### src/rtl/err_stream_driver.sv
// err_stream_driver: host-commanded initiator for the squared-error collector.
// Reads SEQ_LEN {ref,in} pairs from a 1-cycle-latency sample RAM and streams
// them to the collector. The first pair leads coll_start by one cycle. The
// 64-bit result, or a timeout flag, is then held for the host.
//
// Handshake: o_res_valid rises with a result and stays high, with o_res_data
// and o_res_err unchanged, until a cycle where i_res_ready is also high. It
// drops on the next cycle.
module err_stream_driver #(
  parameter int SEQ_LEN = 131072,
  parameter int ADDR_W  = 17,
  parameter int TIMEOUT = 64
) (
  input  logic              clk,
  input  logic              rstn,
  input  logic              i_cmd_start,
  output logic              o_busy,
  output logic              o_mem_en,
  output logic [ADDR_W-1:0] o_mem_addr,
  input  logic [57:0]       i_mem_rdata,
  output logic [28:0]       o_tx_in,
  output logic [28:0]       o_tx_ref,
  output logic              o_coll_start,
  input  logic [63:0]       i_coll_data,
  input  logic              i_coll_valid,
  output logic [63:0]       o_res_data,
  output logic              o_res_valid,
  input  logic              i_res_ready,
  output logic              o_res_err,
  output logic [2:0]        o_state
);

  localparam logic [2:0] IDLE     = 3'd0;
  localparam logic [2:0] STREAM   = 3'd1;
  localparam logic [2:0] DRAIN    = 3'd2;
  localparam logic [2:0] WAIT_RES = 3'd3;
  localparam logic [2:0] HOLD     = 3'd4;

  localparam logic [ADDR_W-1:0] LAST_ADDR = ADDR_W'(SEQ_LEN - 1);
  // The watchdog reads WD_LIMIT-1 one cycle before the timeout becomes visible.
  localparam logic [31:0]       WD_LIMIT  = 32'(SEQ_LEN + 2 + TIMEOUT);

  logic [2:0]        r_state;
  logic              r_mem_en;
  logic [ADDR_W-1:0] r_mem_addr;
  logic              r_rd_vld;
  logic              r_tx_vld;
  logic              r_first1;
  logic              r_first2;
  logic              r_coll_start;
  logic [28:0]       r_tx_in;
  logic [28:0]       r_tx_ref;
  logic [31:0]       r_wd;
  logic              r_wd_run;
  logic [63:0]       r_res_data;
  logic              r_res_valid;
  logic              r_res_err;
  logic              w_wd_expired;

  assign w_wd_expired = r_wd_run && (r_wd == WD_LIMIT - 32'd1);

  // Read pipeline: RAM data lands one cycle after mem_en and is registered
  // onto tx_*. Address 0 is tracked down the pipe so that coll_start fires
  // one cycle after sample 0 reaches tx_*.
  always_ff @(posedge clk) begin
    if (!rstn) begin
      r_rd_vld     <= 1'b0;
      r_tx_vld     <= 1'b0;
      r_first1     <= 1'b0;
      r_first2     <= 1'b0;
      r_coll_start <= 1'b0;
      r_tx_in      <= '0;
      r_tx_ref     <= '0;
    end else begin
      r_rd_vld     <= r_mem_en;
      r_tx_vld     <= r_rd_vld;
      r_first1     <= r_mem_en && (r_mem_addr == '0);
      r_first2     <= r_first1;
      r_coll_start <= r_first2;
      r_tx_in      <= r_rd_vld ? i_mem_rdata[28:0]  : 29'd0;
      r_tx_ref     <= r_rd_vld ? i_mem_rdata[57:29] : 29'd0;
    end
  end

  // Watchdog: restarts on coll_start and runs until the result is taken.
  always_ff @(posedge clk) begin
    if (!rstn) begin
      r_wd     <= '0;
      r_wd_run <= 1'b0;
    end else if (r_coll_start) begin
      r_wd     <= 32'd1;
      r_wd_run <= 1'b1;
    end else if (r_state == IDLE || r_state == HOLD) begin
      r_wd     <= '0;
      r_wd_run <= 1'b0;
    end else if (r_wd_run) begin
      r_wd     <= r_wd + 32'd1;
    end
  end

  // Control FSM: address generation, drain, result capture and host hold.
  always_ff @(posedge clk) begin
    if (!rstn) begin
      r_state     <= IDLE;
      r_mem_en    <= 1'b0;
      r_mem_addr  <= '0;
      r_res_data  <= '0;
      r_res_valid <= 1'b0;
      r_res_err   <= 1'b0;
    end else begin
      case (r_state)
        IDLE: begin
          if (i_cmd_start) begin
            r_state    <= STREAM;
            r_mem_en   <= 1'b1;
            r_mem_addr <= '0;
          end
        end
        STREAM: begin
          if (r_mem_addr == LAST_ADDR) begin
            r_state    <= DRAIN;
            r_mem_en   <= 1'b0;
            r_mem_addr <= '0;
          end else begin
            r_mem_addr <= r_mem_addr + 1'b1;
          end
        end
        DRAIN: begin
          // The last sample has left tx_* once both pipe stages are empty.
          if (!r_rd_vld && !r_tx_vld) r_state <= WAIT_RES;
        end
        WAIT_RES: begin
          if (i_coll_valid) begin
            r_res_data  <= i_coll_data;
            r_res_valid <= 1'b1;
            r_res_err   <= 1'b0;
            r_state     <= HOLD;
          end else if (w_wd_expired) begin
            r_res_data  <= '0;
            r_res_valid <= 1'b1;
            r_res_err   <= 1'b1;
            r_state     <= HOLD;
          end
        end
        HOLD: begin
          if (r_res_valid && i_res_ready) begin
            r_res_valid <= 1'b0;
            r_res_err   <= 1'b0;
            r_state     <= IDLE;
          end
        end
        default: r_state <= IDLE;
      endcase
    end
  end

  assign o_busy       = (r_state != IDLE);
  assign o_mem_en     = r_mem_en;
  assign o_mem_addr   = r_mem_addr;
  assign o_tx_in      = r_tx_in;
  assign o_tx_ref     = r_tx_ref;
  assign o_coll_start = r_coll_start;
  assign o_res_data   = r_res_data;
  assign o_res_valid  = r_res_valid;
  assign o_res_err    = r_res_err;
  assign o_state      = r_state;

endmodule

### config.mk
export PLATFORM = ihp-sg13g2
export DESIGN_NAME = err_stream_driver
export DESIGN_NICKNAME = d
export VERILOG_FILES = /design/src/rtl/err_stream_driver.sv
export SDC_FILE = /design/constraint.sdc
export NUM_CORES = 1
export LEC_CHECK = 0
export BUFFER_PORTS_ARGS = -buffer_cell sg13g2_buf_2
export CORE_UTILIZATION = 26
export DETAILED_ROUTE_END_ITERATION = 6
export HOLD_SLACK_MARGIN = 0.03
export SLEW_MARGIN = 0
export SYNTH_ARGS = -nofsm -noshare
export SYNTH_HDL_FRONTEND = slang
export SYNTH_SLANG_ARGS = --single-unit
### constraint.sdc
create_clock -name clk -period 1.2 [get_ports clk]
set_input_delay 0.06 -clock clk [delete_from_list [all_inputs] [get_ports clk]]
set_output_delay 0.06 -clock clk [all_outputs]
set_load 0.02 [all_outputs]
; After elaboration in Yosys (flattened, before gate mapping)
; Cells that the tools add are included.
[totals]
output_inout_bits = 147
elab_cells = 78
inputBits = 127
regBits = 183
[op_classes]
mux = 26
add_sub_neg = 2
reduce_logical = 22
n_eq_ne = 11
bitwise_logic = 1
[op_table]
columns = cell, n
row1 = $mux 64, 2
row2 = $mux 17, 2
row3 = $pmux 17 s2, 1
row4 = $add 32x1->32 const B, 1
row5 = $eq 32x18->1 const B, 1
row6 = $mux 3, 6
row7 = $add 17x1->17 const B, 1
row8 = $eq 17x17->1 const B, 1
row9 = $logic_not 17->1, 1
row10 = $pmux 3 s5, 1
row11 = $mux 1, 11
row12 = $reduce_bool 2->1, 4
row13 = $eq 3x2->1 const B, 2
row14 = $ne 2x2->1 const B, 3
row15 = $pmux 1 s2, 3
row16 = $reduce_and 2->1, 3
row17 = $reduce_and 3->1, 2
row18 = $reduce_bool 3->1, 2
row19 = $reduce_and 5->1, 1
row20 = $logic_and 1x1->1, 4
row21 = $eq 3x1->1 const B, 1
row22 = $eq 3x3->1 const B, 1
row23 = $logic_not 3->1, 1
row24 = $ne 3x3->1 const B, 1
row25 = 5 further kinds, 6

; Logic depth before layout (Yosys ltp)
; Gate-level depths: netlist (run 1).
[logic_depth]
depth_word = 5
ltp_mapped = 9
ltp_nobuf = 5

; Worst setup path before layout (run 1)
; No wires, ideal clock.
[synth_timing]
path_type = register to register
startpoint = register r_mem_addr[4], in the netlist o_mem_addr[4]
endpoint = register r_state[0], in the netlist o_state[0]
path_buffers = 1
setup_time_ns = 0.122
synth_period_minus_slack_ns = 1.296
stages_incl_launch_ff = 7
required_time_ns = 1.078
arrival_ns = 1.174
setup_slack_ns = -0.096
path_cell_list = dfrbpq_1 > buf_8 > nand4_1 > nor3_2 > nand3_1 > a221oi_1 > mux2_1
[synth_via]
elab_chain_cells = 3
[synth_rtl]
columns = item, line
row1 = from (decl), 45  ; logic [ADDR_W-1:0] r_mem_addr;
row2 = from (signal assigned), 125  ; r_mem_addr <= r_mem_addr + 1'b1;
row3 = $eq 17x17->1, 120  ; if (r_mem_addr == LAST_ADDR) begin
row4 = $ne 2x2->1 (no source line), --
row5 = $reduce_and 5->1 (no source line), --
row6 = to (signal assigned), 121  ; r_state <= DRAIN;
row7 = to (signal assigned), 130  ; if (!r_rd_vld && !r_tx_vld) r_state <= WAIT_RES;
row8 = to (signal assigned), 137  ; r_state <= HOLD;
row9 = to (decl), 43  ; logic [2:0] r_state;
; No other way between the ends.
; A chain may end at the register's enable or synchronous reset.

; Worst setup path after layout (run 1)
[layout_timing]
startpoint = register r_wd[22]
endpoint = register r_state[0], in the netlist o_state[0]
[layout_via]
elab_chain_cells = 4
[layout_rtl]
columns = item, line
row1 = from (decl), 53  ; logic [31:0] r_wd;
row2 = from (signal assigned), 97  ; r_wd <= r_wd + 32'd1;
row3 = $eq 32x18->1, 60  ; assign w_wd_expired = r_wd_run && (r_wd == WD_LIMIT - 32'd1);
row4 = $logic_and 1x1->1, 60
row5 = $ne 3x3->1 (no source line), --
row6 = $reduce_and 5->1 (no source line), --
row7 = to (signal assigned), 104  ; r_state <= IDLE;
row8 = to (signal assigned), 114  ; r_state <= STREAM;
row9 = to (signal assigned), 121
; No other way between the ends.

==> results.toml, run 1 <==
[global_routing]
gr-usage-all-layers_pct = 6.767
grt_pass1_vias = 8130
grt_pass1_wl_mm = 58.42
antenna_found_initial = 0
grt_max_degree = 17
grt-ovfl-total = 0

[detailed_routing]
drt_iter0_markers = 450
drt-total-wl_mm = 39.08
firstDrtPassIters = 5
via_count = 7935
ant_nets = 0
vias_per_cell = 5.153
post_drt_wl_per_cell_um = 25.38
drc = 0

[critical_path]
end_kind = "flip-flop"
startpoint_type = "flip-flop"
crit_type = "flip-flop to flip-flop"
path_max_fanout = 5
crit_required_ps = 1450
worstPathArrival_ps = 1580

[floorplan]
taps = 0
dieArea_um2 = 73980
num_rows = 62
core_area_um2 = 55460
die_h_um = 272
num_io_pins = 274
start_util_pct = 26.33
die_x_um = 272

[outcome]
status = "finished with violations"
violations = "max-fanout violations, negative setup slack"

[finish]
diodes = 0
drive_gt1_share_pct = 26.56
nNetsFinal = 1659
layout.cells.non_filler = 1540
area.growth.synth_to_final_pct = 60.54
fillers = 3334

[placed_design]
dp.cells = 1323
hpwl_mm = 28.45
place.gp.congestion = 0.5358
io_buffers = 273

[sta]
setup_viol = 79
post-route-period-util_pct = 110.2
rsz0062_at_grt = "true"
holdWs_ps = 208.9
fin_skew_ps = 8.446
slew_headroom_pct = 90.61
setup_ws_ps = -122.5
hold_viol = 0
drv_fanout = 1
tns_ps = -3117
fin_crit_ps = 1322
worst_pin_slew_ps = 235.5
drv_slew = 0
max_freq_mhz = 756.2

[clock_tree]
insertion_delay_ps = 380
cts_tree = "built"
cts_max_level = 5
cts_buffer_depth = 3
clk_pin_slew_ps = 30
clock-sinks = 183
numCtsBuffers = 49
cts-root-buf = "buf_8"

[synth]
synthFlopType = "dfrbpq_1"
ys_warn_count = 1
syn_inst = 774
ys_ff_latch = 183
synth_area_per_cell_um2 = 18.87
ys_seq_area_share_pct = 61.40
syn_area_um2 = 14600
synth_cell_type_count = 30

[run]
cap_violations = 0

[worst_hold_path]
hold_path.class = "input pin to flip-flop"

[power]
power_leakage_uw = 2.174
p_per_area_nw_per_um2 = 642.8
ir_drop_mv = 20.35
[flip-flops by register name (all words and copies together), names as in the netlist]
register	cells
o_state	3
o_res_data	64
r_first1	1
o_tx_in	29
o_mem_en	1
o_res_valid	1
o_res_err	1
r_rd_vld	1
r_tx_vld	1
r_first2	1
o_mem_addr	17
r_wd	32
r_wd_run	1
o_tx_ref	29
o_coll_start	1
[where the power goes]
part           total [uW]  switching, uW  internal, uW
clock network        5980           1990          3990
logic                 745            332           413
registers            8350           12.3          8330
[layer usage]
metal   up-vias  wire length, um  track usage [%]
Metal5        -                0                0
Metal4        0              912          0.04060
Metal3      136            15170            9.715
Metal2     3557            23000            18.15
Metal1     4242                -                -
[cell type report]
class,instances,area (um^2),share of cell area (%)
sequential,183,8979,38.30
timing repair buffer,588,6389,27.25
multi-input combinational,517,5135,21.90
clock buffer,50,1511,6.446
tie,183,1328,5.665
inverter,10,54.43,0.2322
clock inverter,9,48.99,0.2089
[final timing paths]
kind	from	to	slack, ps	cells after the start
min	i_mem_rdata[26]	o_tx_in[26]	210	3
max reg2reg	r_wd[22]	o_state[0]	-120	7
min reg2reg	r_first1	r_first2	260	1
max	r_wd[22]	o_state[0]	-120	7
[Yosys cell counts (7+ instances only)]
cell type / instances / share of area, %
nor4_1: 12 / 0.89
a22oi_1: 66 / 4.9
buf_1: 44 / 2.2
buf_2: 15 / 0.93
dfrbpq_1: 183 / 61
xor2_1: 20 / 2.0
a21oi_1: 87 / 5.4
xnor2_1: 8 / 0.80
nand4_1: 19 / 1.4
and2_1: 73 / 4.5
nand3_1: 85 / 5.3
inv_1: 10 / 0.37
nor2_1: 54 / 2.7
nand2_1: 26 / 1.3
and4_1: 7 / 0.70
o21ai_1: 22 / 1.4
[placed cells by master, fill, tap and decap left out, drive strengths merged]
master and count:
a21o 1, a21oi 87, a221oi 1, a22oi 66
and2 73, and3 2, and4 7, buf 512
dfrbpq 183, dlygate4sd3 126, inv 19, mux2 3
nand2 26, nand2b 5, nand3 85, nand3b 6
nand4 19, nor2 54, nor3 5, nor4 12
o21ai 22, or2 3, or3 6, or4 6
tiehi 183, xnor2 8, xor2 20
[logic make-up after synthesis]
family | after synthesis | share of synthesized area [%]
buffers and inverters | 73 | 4.014
XOR/XNOR | 28 | 2.783
AND/OR/NAND/NOR | 309 | 19.52
multiplexers | 3 | 0.3728
AO/OA/AOI/OAI | 177 | 11.86
flip-flops | 183 | 61.40
other | 1 | 0.04970
[per-stage QoR]
step	utilization, %	instance area [um^2]	total power [uW]	worst slack (ps)
after floorplan	-	15940	8636	-51.70
after global placement	34.59	19180	8885	-162.1
after detailed placement	34.59	19180	8889	-216.9
after CTS	41.71	23130	15200	-109.3
after global routing	42.28	23450	15550	-210.7
final	42.28	23450	15070	-122.5
[timing repair]
action                     4_1_cts  5_1_grt
gates resized for setup         42       40
hold buffers                   126        0
setup buffers                   24       13
pin swaps                       19       22
cloned                           0        0
setup endpoints to repair       95      106
hold endpoints to repair       133        0
[worst max-delay path, cell delays in order (launching register included)]
cell and delay (ps):
dfrbpq_2 180, buf_2 80, nor4_2 100, nand4_1 150
or4_1 210, buf_4 110, a221oi_1 170, mux2_1 190
Power figures use the tool's default switching activity.
==> run 2: changes to the inputs <==
==> constraint.sdc (replaced) <==
create_clock -name clk -period 1.2 [get_ports clk]
set_input_delay 0.24 -clock clk [delete_from_list [all_inputs] [get_ports clk]]
set_output_delay 0.24 -clock clk [all_outputs]
set_load 0.02 [all_outputs]
==> run 2 against run 1 <==
The run still ends with max-fanout violations, negative setup slack unresolved; die area is the same; cell count shrank 4.2%; via count shrank 3.0%; sequential share of layout area grew 1.9 points; combinational power shrank 13%; maximum frequency grew 0.90%; cell area shrank 4.6%; core utilization shrank 2.0 points; clock skew grew 9.3 ps; critical path depth grew 1; flip-flop and latch count is the same.
==> results.toml, run 2 (same netlist as run 1, synthesis figures left out) <==
[outcome]
status = "finished with violations"
violations = "max-fanout violations, negative setup slack"

[floorplan]
die_x_um = 272
num_io_pins = 274
core_area_um2 = 55460
taps = 0
start_util_pct = 26.33
dieArea_um2 = 73980
die_h_um = 272
num_rows = 62

[run]
cap_violations = 0

[finish]
area.growth.synth_to_final_pct = 53.09
fillers = 3428
multi_input_area_um2 = 5137
mostFrequentLayoutCell = "buf_2"
most-common-layout-cells = "buf_2, tiehi, dfrbpq_1"
drive_gt1_share_pct = 28.07
seqCellArea_um2 = 8981
nNetsFinal = 1594
largest_register_ffs = 64
final_cell_area_um2 = 22360
final_util_pct = 40.31
diodes = 0

[clock_tree]
clock-sinks = 183
cts_buffer_depth = 3
cts-root-buf = "buf_8"
numCtsBuffers = 49
cts_max_level = 5
insertion_delay_ps = 380
clk_pin_slew_ps = 30
cts_tree = "built"

[power]
ir_drop_mv = 9.161
p_per_area_nw_per_um2 = 668.2
power_leakage_uw = 2.215
power_uw = 14940

[detailed_routing]
routed-wl-metal3_mm = 14.78
vias_per_cell = 5.217
post_drt_wl_per_cell_um = 25.51
drt-total-wl_mm = 37.63
drt_iter0_markers = 339
via_count = 7695
metal2Wirelength_mm = 22.25
wl_metal4_um = 581
firstDrtPassIters = 7
drc = 0
ant_nets = 0

[global_routing]
gr-usage-all-layers_pct = 6.503
grt_max_degree = 17
grt_pass1_wl_mm = 56.15
grt_pass1_vias = 7874
grt-ovfl-total = 0
antenna_found_initial = 0

[critical_path]
end_kind = "flip-flop"
worstPathArrival_ps = 1570
max_stage_delay_ps = 180
startpoint_type = "flip-flop"
crit_type = "flip-flop to flip-flop"
worstSetupStartpoint = "r_wd[2]"
path_max_fanout = 7
r2r-start = "r_wd[2]"
worstPathCellList = "buf_1, and4_1, and3_2, buf_2, nand4_1, buf_4, or3_1, a21oi_2"
path_buf_inv = 3
crit_required_ps = 1460
critPathTopFamily = "simple AND/OR/NAND/NOR gates"
slowest_stage = "dfrbpq_1"

[sta]
tns_ps = -2367
worst_pin_slew_ps = 240.2
hold_viol = 0
setup_ws_ps = -110.7
fin_skew_ps = 17.79
drv_slew = 0
rsz0062_at_grt = "true"
max_freq_mhz = 763.0
fin_crit_ps = 1311
slew_headroom_pct = 90.42
post-route-period-util_pct = 109.2
drv_fanout = 1
setup_viol = 59

[worst_hold_path]
hp-start = "i_mem_rdata[19]"
hold_path.class = "input pin to flip-flop"

[placed_design]
placed_cell_area_um2 = 19260
hpwl_mm = 29.13
dp_slack_ps = -221.0
io_buffers = 273
place.gp.congestion = 0.5342
## run 2: cell types whose count changed in the layout (fill, tap and decap cells not counted), moves of 2 or more
cell and delta:
buf_2 +7, buf_8 -3, nand2b_1 -2, nor2_1 +3, nand2b_2 +2, buf_1 -8, nor2_2 -3, dlygate4sd3_1 -61
## run 2: layout make-up
type | instances | area share (%)
sequential | 183 | 40.17
timing repair buffer | 523 | 23.69
multi-input combinational | 517 | 22.98
clock buffer | 50 | 6.760
tie | 183 | 5.941
inverter | 10 | 0.2435
clock inverter | 9 | 0.2191
## run 2: power breakdown
group | switching, uW | total, uW | internal [uW]
clock network | 1950 | 5940 | 3990
registers | 12.7 | 8350 | 8330
logic | 319 | 648 | 329
total | 2290 | 14900 | 12700
## run 2: path summary, 6_finish.rpt
path / end / slack [ps] / cells past startpoint
setup / recovery: r_wd[20] / -110 / 8
hold reg to reg: o_coll_start / 260 / 1
hold / removal: o_tx_in[19] / 50 / 2
setup reg to reg: r_wd[20] / -110 / 8
## run 2: layer usage
layer	share of wire, %	vias up	global-route usage [%]
Metal1	-	4123	-
Metal4	1.5	2	0
Metal2	59	3444	17.33
Metal5	0.032	-	0
Metal3	39	126	9.452
## run 2: through the flow
step | hold slack, ps | std cells
finish | 47.78 | 1475
detailed placement | 250.5 | 1327
global placement | 251.2 | 1327
floorplan | 249.0 | 956
CTS | 34.43 | 1461
global route | 30.23 | 1475
## run 2: timing repair
| item | in CTS | in global routing |
|---|---|---|
| endpoints found under the setup margin | 91 | 111 |
| hold buffers | 57 | 8 |
| setup buffers | 19 | 10 |
| resized for setup | 35 | 23 |
| pin swaps | 23 | 14 |
| hold endpoints to repair | 57 | 8 |
==> run 3: changes to the inputs <==
==> constraint.sdc (replaced) <==
create_clock -name clk -period 1.2 [get_ports clk]
set_input_delay 0.24 -clock clk [delete_from_list [all_inputs] [get_ports clk]]
set_output_delay 0.24 -clock clk [all_outputs]
set_load 0.005 [all_outputs]
==> run 3 against run 2 <==
The flow still finishes with violations (max-fanout violations, negative setup slack); critical path type unchanged; first-iteration DRC count is 5.9% higher; core utilization hardly changed; via count is 1.5% higher; cell count is 0.20% higher; register-to-register slack worse by 30 ps; largest power group unchanged; maximum frequency is 2.2% lower; flip-flop and latch count stayed put.
==> results.toml, run 3 (same netlist as run 1, synthesis figures left out) <==
[power]
power_uw = 14940
p_per_area_nw_per_um2 = 667.7
power_leakage_uw = 2.215
ir_drop_mv = 10.82

[finish]
largest_register_ffs = 64
most-common-layout-cells = "buf_2, tiehi, dfrbpq_1"
nNetsFinal = 1597
seqCellArea_um2 = 8974
area.growth.synth_to_final_pct = 53.22
drive_gt1_share_pct = 27.47
multi_input_area_um2 = 5118
mostFrequentLayoutCell = "buf_2"
diodes = 0
fillers = 3426

[critical_path]
worstPathArrival_ps = 1590
path_max_fanout = 8
crit_type = "flip-flop to flip-flop"
end_kind = "flip-flop"
startpoint_type = "flip-flop"
reg2reg_slack_ps = -140
crit_required_ps = 1450

[global_routing]
grt_pass1_wl_mm = 57.23
grt_pass1_vias = 7959
gr-usage-all-layers_pct = 6.638
grt-ovfl-total = 0
antenna_found_initial = 0
grt_max_degree = 17

[run]
cap_violations = 0

[floorplan]
die_x_um = 272
start_util_pct = 26.33
num_io_pins = 274
core_area_um2 = 55460
die_h_um = 272
dieArea_um2 = 73980
num_rows = 62
taps = 0

[clock_tree]
clock-sinks = 183
clk_pin_slew_ps = 30
numCtsBuffers = 49
cts_tree = "built"
cts_buffer_depth = 3
cts-root-buf = "buf_8"
insertion_delay_ps = 370
cts_max_level = 5

[detailed_routing]
routed-wl-metal3_mm = 14.94
firstDrtPassIters = 4
drt_iter0_markers = 359
drc = 0
vias_per_cell = 5.283
post_drt_wl_per_cell_um = 26.03
metal2Wirelength_mm = 22.88
wl_metal4_um = 649
drt-total-wl_mm = 38.47
via_count = 7808
ant_nets = 0

[placed_design]
dp_slack_ps = -313.8
io_buffers = 273
hpwl_mm = 29.05
place.gp.congestion = 0.5317

[sta]
worst_pin_slew_ps = 210.5
hold_viol = 0
slew_headroom_pct = 91.60
drv_fanout = 1
max_freq_mhz = 746.4
fin_crit_ps = 1340
setup_ws_ps = -139.7
setup_viol = 80
rsz0062_at_grt = "true"
drv_slew = 0
fin_skew_ps = 11.17
post-route-period-util_pct = 111.6

[outcome]
status = "finished with violations"
violations = "max-fanout violations, negative setup slack"

[worst_hold_path]
hold_path.class = "input pin to flip-flop"
run 3: cell count changes in the layout (fill, tap and decap cells not counted), moves of 4 or more:
cell / before / now
buf_2: 309 / 301
dfrbpq_2: 9 / 5
dfrbpq_1: 174 / 178
buf_1: 121 / 133
buf_8: 45 / 55
dlygate4sd3_1: 65 / 57
run 3: path summary, 6_finish.rpt:
check                   from       endpoint  depth (start not counted)
max                 r_wd[11]  o_res_data[3]                          7
min          i_mem_rdata[26]    o_tx_in[26]                          2
max reg2reg         r_wd[11]  o_res_data[3]                          7
min reg2reg         r_first2   o_coll_start                          1
run 3: power breakdown:
part,total (uW),internal (uW),switching [uW]
Clock,5980,3990,1990
Sequential,8350,8330,12.4
Combinational,613,321,292
run 3: cell type report:
type | count | area share, %
Clock buffer | 50 | 6.754
Clock inverter | 9 | 0.2189
Inverter | 10 | 0.2432
Multi-Input combinational cell | 517 | 22.87
Sequential cell | 183 | 40.10
Tie cell | 183 | 5.935
Timing Repair Buffer | 526 | 23.87
run 3: per-stage QoR:
stage / hold WS, ps / TNS, ps / util, % / area, um^2 / instances
6_report: 50.22 / -7641 / 40.35 / 22380 / 1478
5_1_grt: 34.69 / -16090 / 40.35 / 22380 / 1478
4_1_cts: 39.39 / -9496 / 40.02 / 22190 / 1473
3_5_place_dp: 253.1 / -19100 / 34.97 / 19390 / 1337
3_3_place_gp: 251.8 / -19480 / 34.97 / 19390 / 1337
2_1_floorplan: 249.0 / -18.48 / - / 15940 / 956
run 3: repair_timing:
action / 4_1_cts / 5_1_grt
pin swaps: 20 / 26
gates cloned: 0 / 0
hold buffers: 57 / 0
resized for setup: 30 / 25
setup endpoints to repair: 92 / 108
hold endpoints to repair: 57 / 0
setup buffers: 23 / 6
run 3: layer usage:
layer | global-route usage, % | vias to the layer above
Metal5 | 0 | -
Metal1 | - | 4121
Metal4 | 0.1102 | 2
Metal2 | 17.78 | 3558
Metal3 | 9.489 | 127
run 3: critical path, stage by stage, from the launching register on:
cell	delay (ps)
dfrbpq_2	180
nor4_2	170
nand4_1	210
or4_1	270
buf_4	140
buf_2	120
nand3_1	60
a21oi_1	70
